[config.mk]
export PLATFORM = ihp-sg13g2
export DESIGN_NAME = avalon_arbiter
export DESIGN_NICKNAME = d
export VERILOG_FILES = /design/src/rtl/avalon_arbiter.sv
export SDC_FILE = /design/constraint.sdc
export NUM_CORES = 1
export LEC_CHECK = 0
export BUFFER_PORTS_ARGS = -buffer_cell sg13g2_buf_1
export CORE_ASPECT_RATIO = 0.7
export CORE_MARGIN = 22
export CORE_UTILIZATION = 24
export CTS_BUF_LIST = sg13g2_buf_8 sg13g2_buf_16
export DETAILED_ROUTE_END_ITERATION = 10
export PLACE_DENSITY_LB_ADDON = 0.05
export SKIP_LAST_GASP = 1
export SLEW_MARGIN = 20
export SYNTH_ARGS = -nofsm -noshare
export SYNTH_HDL_FRONTEND = slang
export SYNTH_SLANG_ARGS = --single-unit
[constraint.sdc]
create_clock -name Clock -period 1.6 [get_ports Clock]
set_input_delay 0 -clock Clock [delete_from_list [all_inputs] [get_ports Clock]]
set_output_delay 0 -clock Clock [all_outputs]
set_load 0.05 [all_outputs]
[src/rtl/avalon_arbiter.sv]
// Two-master arbiter in front of a single Avalon-style slave: round-robin on ties,
// one transaction per grant, and a watchdog that force-completes a stalled transfer.
module avalon_arbiter #(
  parameter int TIMEOUT = 255
) (
  input  logic        Clock,
  input  logic        Reset,
  input  logic        M0_Read,
  input  logic        M0_Write,
  input  logic [15:0] M0_Addr,
  input  logic [15:0] M0_WrData,
  output logic [15:0] M0_RdData,
  output logic        M0_Waitreq,
  input  logic        M1_Read,
  input  logic        M1_Write,
  input  logic [15:0] M1_Addr,
  input  logic [15:0] M1_WrData,
  output logic [15:0] M1_RdData,
  output logic        M1_Waitreq,
  output logic        S_Read,
  output logic        S_Write,
  output logic [15:0] S_Addr,
  output logic [15:0] S_WrData,
  input  logic [15:0] S_RdData,
  input  logic        S_Waitreq,
  output logic [1:0]  Gnt,
  output logic        Timeout
);

  // State codes double as the one-hot grant vector.
  localparam logic [1:0] IDLE  = 2'b00;
  localparam logic [1:0] BUSY0 = 2'b01;
  localparam logic [1:0] BUSY1 = 2'b10;

  // The watchdog fires on the stalled cycle that would bring the count up to TIMEOUT.
  localparam logic [7:0] LastCnt = 8'(TIMEOUT - 1);
  localparam logic [15:0] ForcedRdData = 16'hDEAD;

  logic [1:0]  state;
  logic [1:0]  nextState;
  logic        lastGnt;
  logic [7:0]  wdCnt;
  logic        timeoutQ;

  logic        req0;
  logic        req1;
  logic        ownRead;
  logic        ownWrite;
  logic        ownReq;
  logic [15:0] ownAddr;
  logic [15:0] ownWrData;
  logic        forceDone;

  assign req0 = M0_Read | M0_Write;
  assign req1 = M1_Read | M1_Write;

  // NOTE: every always_comb output gets a default first so no path leaves it unassigned (no latch).
  always_comb begin
    ownRead   = 1'b0;
    ownWrite  = 1'b0;
    ownAddr   = '0;
    ownWrData = '0;
    case (state)
      BUSY0: begin
        ownRead   = M0_Read;
        ownWrite  = M0_Write;
        ownAddr   = M0_Addr;
        ownWrData = M0_WrData;
      end
      BUSY1: begin
        ownRead   = M1_Read;
        ownWrite  = M1_Write;
        ownAddr   = M1_Addr;
        ownWrData = M1_WrData;
      end
      default: ;
    endcase
  end

  assign ownReq    = ownRead | ownWrite;
  assign forceDone = (state != IDLE) & ownReq & S_Waitreq & (wdCnt == LastCnt);

  // Write wins over read; a forced completion pulls both slave strobes.
  assign S_Read   = ownRead & ~ownWrite & ~forceDone;
  assign S_Write  = ownWrite & ~forceDone;
  assign S_Addr   = ownAddr;
  assign S_WrData = ownWrData;

  assign M0_Waitreq = (state == BUSY0) ? (S_Waitreq & ~forceDone) : 1'b1;
  assign M1_Waitreq = (state == BUSY1) ? (S_Waitreq & ~forceDone) : 1'b1;
  assign M0_RdData  = (state == BUSY0 && forceDone) ? ForcedRdData : S_RdData;
  assign M1_RdData  = (state == BUSY1 && forceDone) ? ForcedRdData : S_RdData;

  assign Gnt     = state;
  assign Timeout = timeoutQ;

  always_comb begin
    nextState = state;
    case (state)
      IDLE: begin
        if (req0 && req1)  nextState = lastGnt ? BUSY0 : BUSY1;
        else if (req0)     nextState = BUSY0;
        else if (req1)     nextState = BUSY1;
      end
      BUSY0, BUSY1: begin
        // Completion, abort and forced completion all return to IDLE.
        if (!ownReq || !S_Waitreq || forceDone) nextState = IDLE;
      end
      default: nextState = IDLE;
    endcase
  end

  // NOTE: sequential state uses non-blocking assignments so every flop samples pre-edge values.
  always_ff @(posedge Clock) begin
    if (Reset) begin
      state    <= IDLE;
      lastGnt  <= 1'b1;
      wdCnt    <= '0;
      timeoutQ <= 1'b0;
    end else begin
      state <= nextState;
      if (state == IDLE && nextState != IDLE) lastGnt <= nextState[1];
      if (state == IDLE || nextState == IDLE) wdCnt <= '0;
      else if (S_Waitreq)                     wdCnt <= wdCnt + 8'd1;
      if (forceDone) timeoutQ <= 1'b1;
    end
  end

endmodule

Yosys cells after proc, flatten, opt, wreduce, memory -nomap -nowiden
Cells that the tools add are included.
{"block": "word_totals", "out_inout_bits": 71, "rom_bits": 0, "mem_bits_rw": 0, "inputBits": 87, "latchBits": 0, "register_bits": 12, "elab_cells": 49, "memories": 0}
{"block": "op_classes", "div": 0, "n_bitwise": 12, "shifts": 0, "muxes": 14, "reduce_logical": 15, "n_addsub": 1, "mul": 0, "eq_ne": 3, "magnitude_cmp": 0}
{"cell": "case mux 16 bit (2 select lines)", "n": 2}
{"cell": "2-to-1 mux 16 bit", "n": 2}
{"cell": "2-to-1 mux 2 bit", "n": 5}
{"cell": "adder 8 x 1 -> 8 bit (second input constant)", "n": 1}
{"cell": "equality test 8 bit (second input constant)", "n": 1}
{"cell": "AND 1 bit", "n": 7}
{"cell": "logical AND 1 bit", "n": 4}
{"cell": "zero test 2 bit", "n": 2}
{"cell": "case mux 1 bit (2 select lines)", "n": 2}
{"cell": "case mux 2 bit (2 select lines)", "n": 1}
{"cell": "nonzero test 2 bit", "n": 2}
{"cell": "OR reduction 2 bit", "n": 2}
{"cell": "logical OR 1 bit", "n": 3}
{"cell": "bitwise OR 1 bit", "n": 3}
{"cell": "equality test 2 x 1 -> 1 bit (second input constant)", "n": 1}
{"cell": "equality test 2 bit (second input constant)", "n": 1}
{"cell": "zero test 1 bit", "n": 2}
{"cell": "2-to-1 mux 1 bit", "n": 2}
{"cell": "NOT 1 bit", "n": 2}

Longest topological paths before layout
Gate-level depths: netlist of the first run.
{"block": "depth", "word_depth": 12, "ltp_mapped": 7, "depth_no_buf": 4}

Worst setup path after synthesis of the first run
OpenSTA, ideal clock, no wires.
{"block": "synth_timing", "kind": "register to output", "from": "register state[0] (netlist: Gnt[0])", "to": "output M0_RdData[10]", "slack_ps": 226, "required_time_ps": 1600, "n_path_buf": 3, "arrival_time_ps": 1374, "stages_incl_launch_ff": 8, "cell_sequence": "dfrbpq_1 > nor2b_1 > buf_4 > a22oi_1 > buf_2 > nor4_2 > buf_8 > or2_1"}
{"block": "synth_between", "elab_chain_cells": 8, "elab_cells_between_ends": 11, "classes_between": "eq/ne (2); mux (3); bitwise (4); reduce/logical (2)"}
{"item": "from (decl)", "line_no": "39", "rtl": "logic [1:0] state;"}
{"item": "from (signal assigned)", "line_no": "121", "rtl": "state <= nextState;"}
{"item": "equality test 2 bit or equality test 2 x 1 -> 1 bit (tied branches)", "line_no": "63, 91"}
{"item": "case mux 1 bit (2 select lines)", "line_no": "63", "rtl": "case (state)"}
{"item": "bitwise OR 1 bit", "line_no": "80", "rtl": "assign ownReq = ownRead | ownWrite;"}
{"item": "AND 1 bit (3 in series)", "line_no": "81", "rtl": "assign forceDone = (state != IDLE) & ownReq & S_Waitreq & (wdCnt == LastCnt);"}
{"item": "logical AND 1 bit (*)", "line_no": "91", "rtl": "assign M0_RdData = (state == BUSY0 && forceDone) ? ForcedRdData : S_RdData;"}
{"item": "2-to-1 mux 16 bit (*)", "line_no": "91"}
{"item": "to (decl)", "line_no": "12", "rtl": "output logic [15:0] M0_RdData,"}
Mark *: on every way between the ends. The rest lies on a longest branch, timed or not.

Worst setup path in the final report of the first run
{"block": "layout_timing", "from": "register state[1] (netlist: Gnt[1])", "to": "output M0_RdData[13]"}
Same word-level chain as after synthesis.

==> results of run 1 <==
[state kept, by name (all words and copies together) (netlist names)]
register / flops
wdCnt: 8
lastGnt: 1
Gnt: 2
Timeout: 1
[critical path, stage by stage, from the launching register on]
cell and delay (ns):
sg13g2_dfrbpq_1 0.23, sg13g2_nor2b_1 0.24, sg13g2_a22oi_1 0.12, sg13g2_buf_4 0.11, sg13g2_nor4_2 0.19, sg13g2_buf_1 0.17, sg13g2_nor2b_1 0.05, sg13g2_buf_1 0.18
[final cells by class]
cell class | count | area [µm²]
Sequential cell | 12 | 587.9
Fill cell | 567 | 4703
Timing Repair Buffer | 177 | 1687
Multi-Input combinational cell | 122 | 1257
Inverter | 38 | 206.8
Tie cell | 12 | 87.09
Clock buffer | 3 | 70.76
[timing repair]
action	in CTS	in global routing
gates resized for setup	0	0
hold endpoints to repair	0	0
endpoints found under the setup margin	5	22
setup buffers	2	2
pin swaps	1	1
[logic make-up after synthesis]
group | after synthesis
other cells | 1
simple gates | 73
compound gates | 42
flops | 12
xor+xnor | 7
buf+inv | 50
[routing by layer]
layer | global-route usage | part of all wire
Metal2 | 0.1409 | 0.48
Metal3 | 0.1125 | 0.51
Metal4 | 0 | 0.011
Metal5 | 0 | 0
[through the flow]
| step | utilization | power, mW | instance area, µm² | std cells |
|---|---|---|---|---|
| CTS | 0.4506 | 1.887 | 3876 | 362 |
| global route | 0.4532 | 1.983 | 3897 | 364 |
| floorplan | - | 1.324 | 2270 | 196 |
| finish | 0.4532 | 1.893 | 3897 | 364 |
| detailed placement | 0.4405 | 1.674 | 3788 | 357 |
| global placement | 0.4405 | 1.679 | 3788 | 357 |
[cells in the final DEF (no fill, tap or decap), drive strengths merged, types with 5 or more instances in the layout]
master	count
or2	24
a22oi	34
a21oi	5
inv	38
nor2	11
xor2	5
buf	180
tiehi	12
dfrbpq	12
nand2	8
nor2b	13
[power groups by stage]
stage,clock network (mW),logic [mW],registers (mW)
floorplan,0,0.838,0.486
global placement,0,1.22,0.464
detailed placement,0,1.21,0.465
CTS,0.214,1.21,0.461
global route,0.223,1.30,0.464
finish,0.207,1.22,0.461
[worst min path at each step]
stage / start / to
global route: Reset / Timeout
finish: Reset / Timeout
CTS: Reset / Timeout
global placement: Reset / Timeout
detailed placement: Reset / Timeout
floorplan: Reset / Timeout
==> impl_summary.txt, run 1 <==
----------------------------------------------------
[Run status]
  Result of the run ... complete, no violations

[Floorplan]
  Area inside the core boundary ... 8600 µm²
  Count of boundary I/O pins ... 158
  Overall die height ... 123.9 µm
  Site Rows ... 20
  Tapcells ... 0
  Area enclosed by the die boundary ... 19600 µm²
  Initial standard-cell utilization of the core ... 0.2546
  Die X-Extent ... 158.2 µm

[Critical path]
  Worst r2r path cells ... 7
  End point of the critical path ... M0_RdData[13]
  Startpoint kind of the worst setup timing path ... flip-flop
  Arrival time at the worst endpoint ... 1.43 ns
  Required time of the critical path ... 1.60 ns
  CP Capture Type ... primary output
  Largest fanout on the critical path ... 7
  Category of the critical setup timing path ... flip-flop to primary output
  Crit Reg-Reg Endpoint ... wdCnt[1]
  Worst reg2reg setup slack ... 0.19 ns
  Start of the worst register-to-register path ... Gnt[1]
  Launching instance or port of the critical path ... Gnt[1]

[Timing]
  Final hold viol count ... 0
  Worst hold margin ... 0.07205 ns
  Setup Skew ... 0.0006782 ns
  Minimum setup slack in the final design ... 0.1650 ns
  Pins over their fanout limit ... 0
  Unrepaired setup endpoints after global routing ... false
  Endpoints failing setup ... 0
  Part of the cycle the worst path needs ... 0.8969
  Final max-slew violation count ... 0
  Least-Margin Pin Slew ... 0.2448 ns
  Fmax ... 0.6969 GHz
  Min Tclk post-route ... 1.435 ns
  Aggregate negative setup slack ... 0 ns
  Rel. slew slack ... 0.9024

[Power and ir drop]
  Maximum VDD drop ... 5098 µV
  Clock network fraction of total power ... 0.109
  Share of total power consumed by net switching ... 0.5159
  Switching power total ... 0.9766 mW
  Power density over the cells ... 485.7 nW/µm²
  Flop pwr share ... 0.244
  Leak pwr ... 313.5 nW
  Cell-internal power ... 0.9161 mW
  Proportion of power drawn by combinational gates ... 0.647

[Hold path]
  Hold Crit Depth ... 2
  Class of the worst hold path ... input port to flip-flop

[Synth]
  Yosys warnings ... 1
  Main combinational cell family by area after synthesis ... simple AND/OR/NAND/NOR gates
  Biggest area contributors in the synthesized netlist ... sg13g2_dfrbpq_1 (27%), sg13g2_a22oi_1 (17%), sg13g2_inv_1 (9.5%)
  Portion of synthesized cell area occupied by the leading cell type ... 0.2686
  Cells after Synth ... 185
  Synthesized-area fraction occupied by and/or/nand/nor cells ... 0.3258
  Area of the mapped netlist ... 2190 µm²
  Complex-gate fraction of the synthesized area ... 0.2017
  Multiplexer fraction of the synthesized cell area ... 0
  Netlist cell types ... 26
  Cell taking the most area after synthesis ... sg13g2_dfrbpq_1
  Xor and xnor area share after synthesis ... 0.04642
  Post-synth top flop ... sg13g2_dfrbpq_1
  Top post-synthesis cells by count ... sg13g2_inv_1 (38), sg13g2_a22oi_1 (34), sg13g2_nor2b_1 (13)
  Share of the yosys chip area belonging to registers ... 0.2686
  Seq cells post-synth ... 12
  Most common cell in the netlist ... sg13g2_inv_1
  Post-Synthesis Mean Instance Area ... 11.84 µm²

[Placement]
  Post-placement setup slack ... 0.1274 ns
  Final weighted congestion in routability-driven placement ... 0.6470
  Quantity of I/O buffers inserted on ports ... 157
  Post-detailed-placement half-perimeter wirelength ... 8.700 mm

[Layout]
  Share of final-layout standard cells stronger than drive strength 1 ... 0.1209
  Count of inserted antenna diode cells ... 0
  # nets final ... 453
  Area added between synthesis and finish ... 77.96%

[CTS]
  CTS clk-pin slew, worst paths ... 0.03 ns
  CTS buffer count ... 3
  Insertion delay to the later sink of the worst-skew pair ... 0.13 ns
  Maximum level of the CTS H-tree ... 1
  Number of clock sinks seen by CTS ... 12
  CTS Hold Bufs ... 0
  CTS tree ... done
  Maximum root-to-sink buffer count ... 2
  CTS root buf ... sg13g2_buf_8

[GRT]
  Maximum number of pins on one net before global-route repair ... 9
  Antenna violations before repair ... 0
  Via count of the first global-routing pass ... 1776
  Global-route usage over all layers ... 0.06274
  Total congestion overflow ... 0
  Wire length of the first global-routing pass ... 13.34 mm

[Flow run]
  Max-capacitance violation count ... 0

[Drt]
  Drt first pass iters ... 4
  Final ANT Viol Nets ... 0
  Vias per cell ... 4.854
  Final routed wirelength across all metal layers ... 9.501 mm
  Routed length on Metal4 ... 105 µm
  Wire per inst ... 26.10 µm
  Metal2 Routed Length ... 4.561 mm
  Number of DRC markers in iteration 0 ... 54
  Number of remaining DRC errors ... 0
  Routed length on Metal3 ... 4.834 mm
  Vias after detailed routing ... 1767

----------------------------------------------------
Power figures use the tool's default switching activity.
==> run 2: changes to the inputs <==
- clock period: 1.6 -> 1.3 ns (I/O delays scaled with it)
==> impl_summary.txt, run 2 (synthesis gave the netlist of run 1 again) <==
----------------------------------------------------
[Run status]
  Result of the run ... complete, no violations

[Timing]
  Final hold viol count ... 0 (unchanged)
  Min Tclk post-route ... 1.259 ns
  Final max-slew violation count ... 0 (unchanged)
  Unrepaired setup endpoints after global routing ... true
  Pins over their fanout limit ... 0 (unchanged)
  Setup Skew ... 0.002215 ns (+0.001537 ns)
  Fmax ... 0.7945 GHz
  Part of the cycle the worst path needs ... 0.9682
  Endpoints failing setup ... 0 (unchanged)
  Rel. slew slack ... 0.9012 (-0.001215)
  Least-Margin Pin Slew ... 0.2478 ns (+0.003047 ns)

[Layout]
  Leading cell type in the layout, fill and taps excluded ... sg13g2_buf_1
  Post-Route Utilization ... 0.4968 (+0.04367)
  Share of final-layout standard cells stronger than drive strength 1 ... 0.2210 (+0.1001)
  Count of inserted antenna diode cells ... 0 (unchanged)
  Flip-flop count of the largest register after layout ... 8 (unchanged)
  # nets final ... 459 (+1.3%)
  Area added between synthesis and finish ... 95.11%
  Finished Cell Area ... 4273 µm² (+9.6%)
  Commonest non-fill, non-tap cells in the layout ... sg13g2_buf_1 (124), sg13g2_buf_8 (44), sg13g2_inv_1 (39)
  Register containing the most flip-flops in the final layout ... wdCnt

[Critical path]
  Arrival time at the worst endpoint ... 1.26 ns (-0.17 ns)
  Startpoint kind of the worst setup timing path ... flip-flop
  Top cell family by delay on the critical path ... simple AND/OR/NAND/NOR gates
  Critical path's slowest cell ... sg13g2_or4_1
  CP Capture Type ... primary output
  Cells along the critical path ... nand4_1 > or4_1 > nor4_2 > buf_4 > or2_1 > buf_8
  Category of the critical setup timing path ... flip-flop to primary output
  Buffers and inverters on the worst path ... 2 (-1)
  Maximum cell stage delay along the critical path ... 0.26 ns (+0.02 ns)
  Required time of the critical path ... 1.30 ns (-0.30 ns)
  Largest fanout on the critical path ... 8 (+1)

[Drt]
  Drt first pass iters ... 4 (unchanged)
  Number of DRC markers in iteration 0 ... 81 (+50%)
  Vias per cell ... 4.771 (-1.7%)
  Number of remaining DRC errors ... 0 (unchanged)
  Wire per inst ... 26.26 µm (+0.59%)
  Final ANT Viol Nets ... 0 (unchanged)
  Final routed wirelength across all metal layers ... 9.741 mm (+2.5%)
  Vias after detailed routing ... 1770 (+0.17%)

[Power and ir drop]
  Pwr Total ... 2.548 mW (+35%)
  Maximum VDD drop ... 9042 µV (+77%)
  Leak pwr ... 301.3 nW (-3.9%)
  Power density over the cells ... 596.2 nW/µm² (+23%)

[Flow run]
  Max-capacitance violation count ... 0 (unchanged)

[CTS]
  CTS tree ... done
  CTS buffer count ... 3 (unchanged)
  CTS clk-pin slew, worst paths ... 0.03 ns (about the same)
  CTS root buf ... sg13g2_buf_8
  Number of clock sinks seen by CTS ... 12 (unchanged)
  Maximum level of the CTS H-tree ... 1 (unchanged)
  Insertion delay to the later sink of the worst-skew pair ... 0.13 ns (about the same)
  Maximum root-to-sink buffer count ... 2 (unchanged)

[GRT]
  Maximum number of pins on one net before global-route repair ... 9 (unchanged)
  Via count of the first global-routing pass ... 1734 (-2.4%)
  Total congestion overflow ... 0 (unchanged)
  Antenna violations before repair ... 0 (unchanged)
  Global-route usage over all layers ... 0.06417 (+0.001429)
  Wire length of the first global-routing pass ... 13.45 mm (+0.81%)

[Floorplan]
  Count of boundary I/O pins ... 158 (unchanged)
  Die X-Extent ... 158.2 µm (unchanged)
  Site Rows ... 20 (unchanged)
  Area inside the core boundary ... 8600 µm² (unchanged)
  Area enclosed by the die boundary ... 19600 µm² (unchanged)
  Tapcells ... 0 (unchanged)
  Initial standard-cell utilization of the core ... 0.2546 (unchanged)
  Overall die height ... 123.9 µm (unchanged)

[Placement]
  Quantity of I/O buffers inserted on ports ... 157 (unchanged)
  Post-detailed-placement half-perimeter wirelength ... 8.830 mm (+1.5%)
  Placed standard-cell area ... 4099 µm² (+8.2%)
  Final weighted congestion in routability-driven placement ... 0.6301 (-2.6%)

[Hold path]
  Class of the worst hold path ... input port to flip-flop

----------------------------------------------------
==> run 2: cell types whose count changed in the layout (fill, tap and decap cells not counted) <==
cell,delta
sg13g2_buf_1,-26
sg13g2_buf_8,+17
sg13g2_buf_2,+13
sg13g2_dfrbpq_1,-6
sg13g2_dfrbpq_2,+6
sg13g2_buf_4,+2
sg13g2_inv_1,+1
==> run 2: cell type report <==
| cell class | count | area [µm²] |
|---|---|---|
| Fill cell | 554 | 4327 |
| Timing Repair Buffer | 183 | 2047 |
| Multi-Input combinational cell | 122 | 1257 |
| Sequential cell | 12 | 598.8 |
| Inverter | 38 | 206.8 |
| Tie cell | 12 | 87.09 |
| Clock buffer | 3 | 70.76 |
| Clock inverter | 1 | 5.443 |
==> run 2: where the power goes <==
group | switching [mW] | internal [mW] | total, mW
clock network | 0.0932 | 0.172 | 0.266
registers | 0.0252 | 0.548 | 0.573
logic | 1.12 | 0.588 | 1.71
==> run 2: worst paths after layout <==
check             startpoint      endpoint  slack [ns]  depth (start not counted)
hold / removal         Reset       Timeout        0.05                          2
setup / recovery    wdCnt[5]  M1_RdData[9]        0.04                          6
setup reg to reg      Gnt[0]        Gnt[1]        0.11                          7
hold reg to reg      Timeout       Timeout        0.30                          2
==> run 2: per-layer routing <==
metal / up-vias / routed length, µm / global-route usage
Metal1: 979 / - / -
Metal2: 771 / 5579 / 0.1659
Metal3: 20 / 4099 / 0.09770
Metal4: 0 / 63 / 0
Metal5: - / 0 / 0
==> run 2: through the flow <==
stage          worst slack [ns]  instances  setup TNS [ns]  hold slack, ns
3_3_place_gp            0.09413        361               0          0.1998
3_5_place_dp            0.09818        361               0          0.1983
5_1_grt                -0.05867        371         -0.5220         0.06068
2_1_floorplan           0.03735        196               0         0.05272
4_1_cts                 0.01153        365               0         0.05531
6_report                0.04130        371               0         0.05098
==> run 2: repair_timing <==
item,in CTS,in global routing
setup buffers,0,6
pin swaps,0,5
gates resized for setup,12,10
hold buffers,0,0
endpoints found under the setup margin,33,46
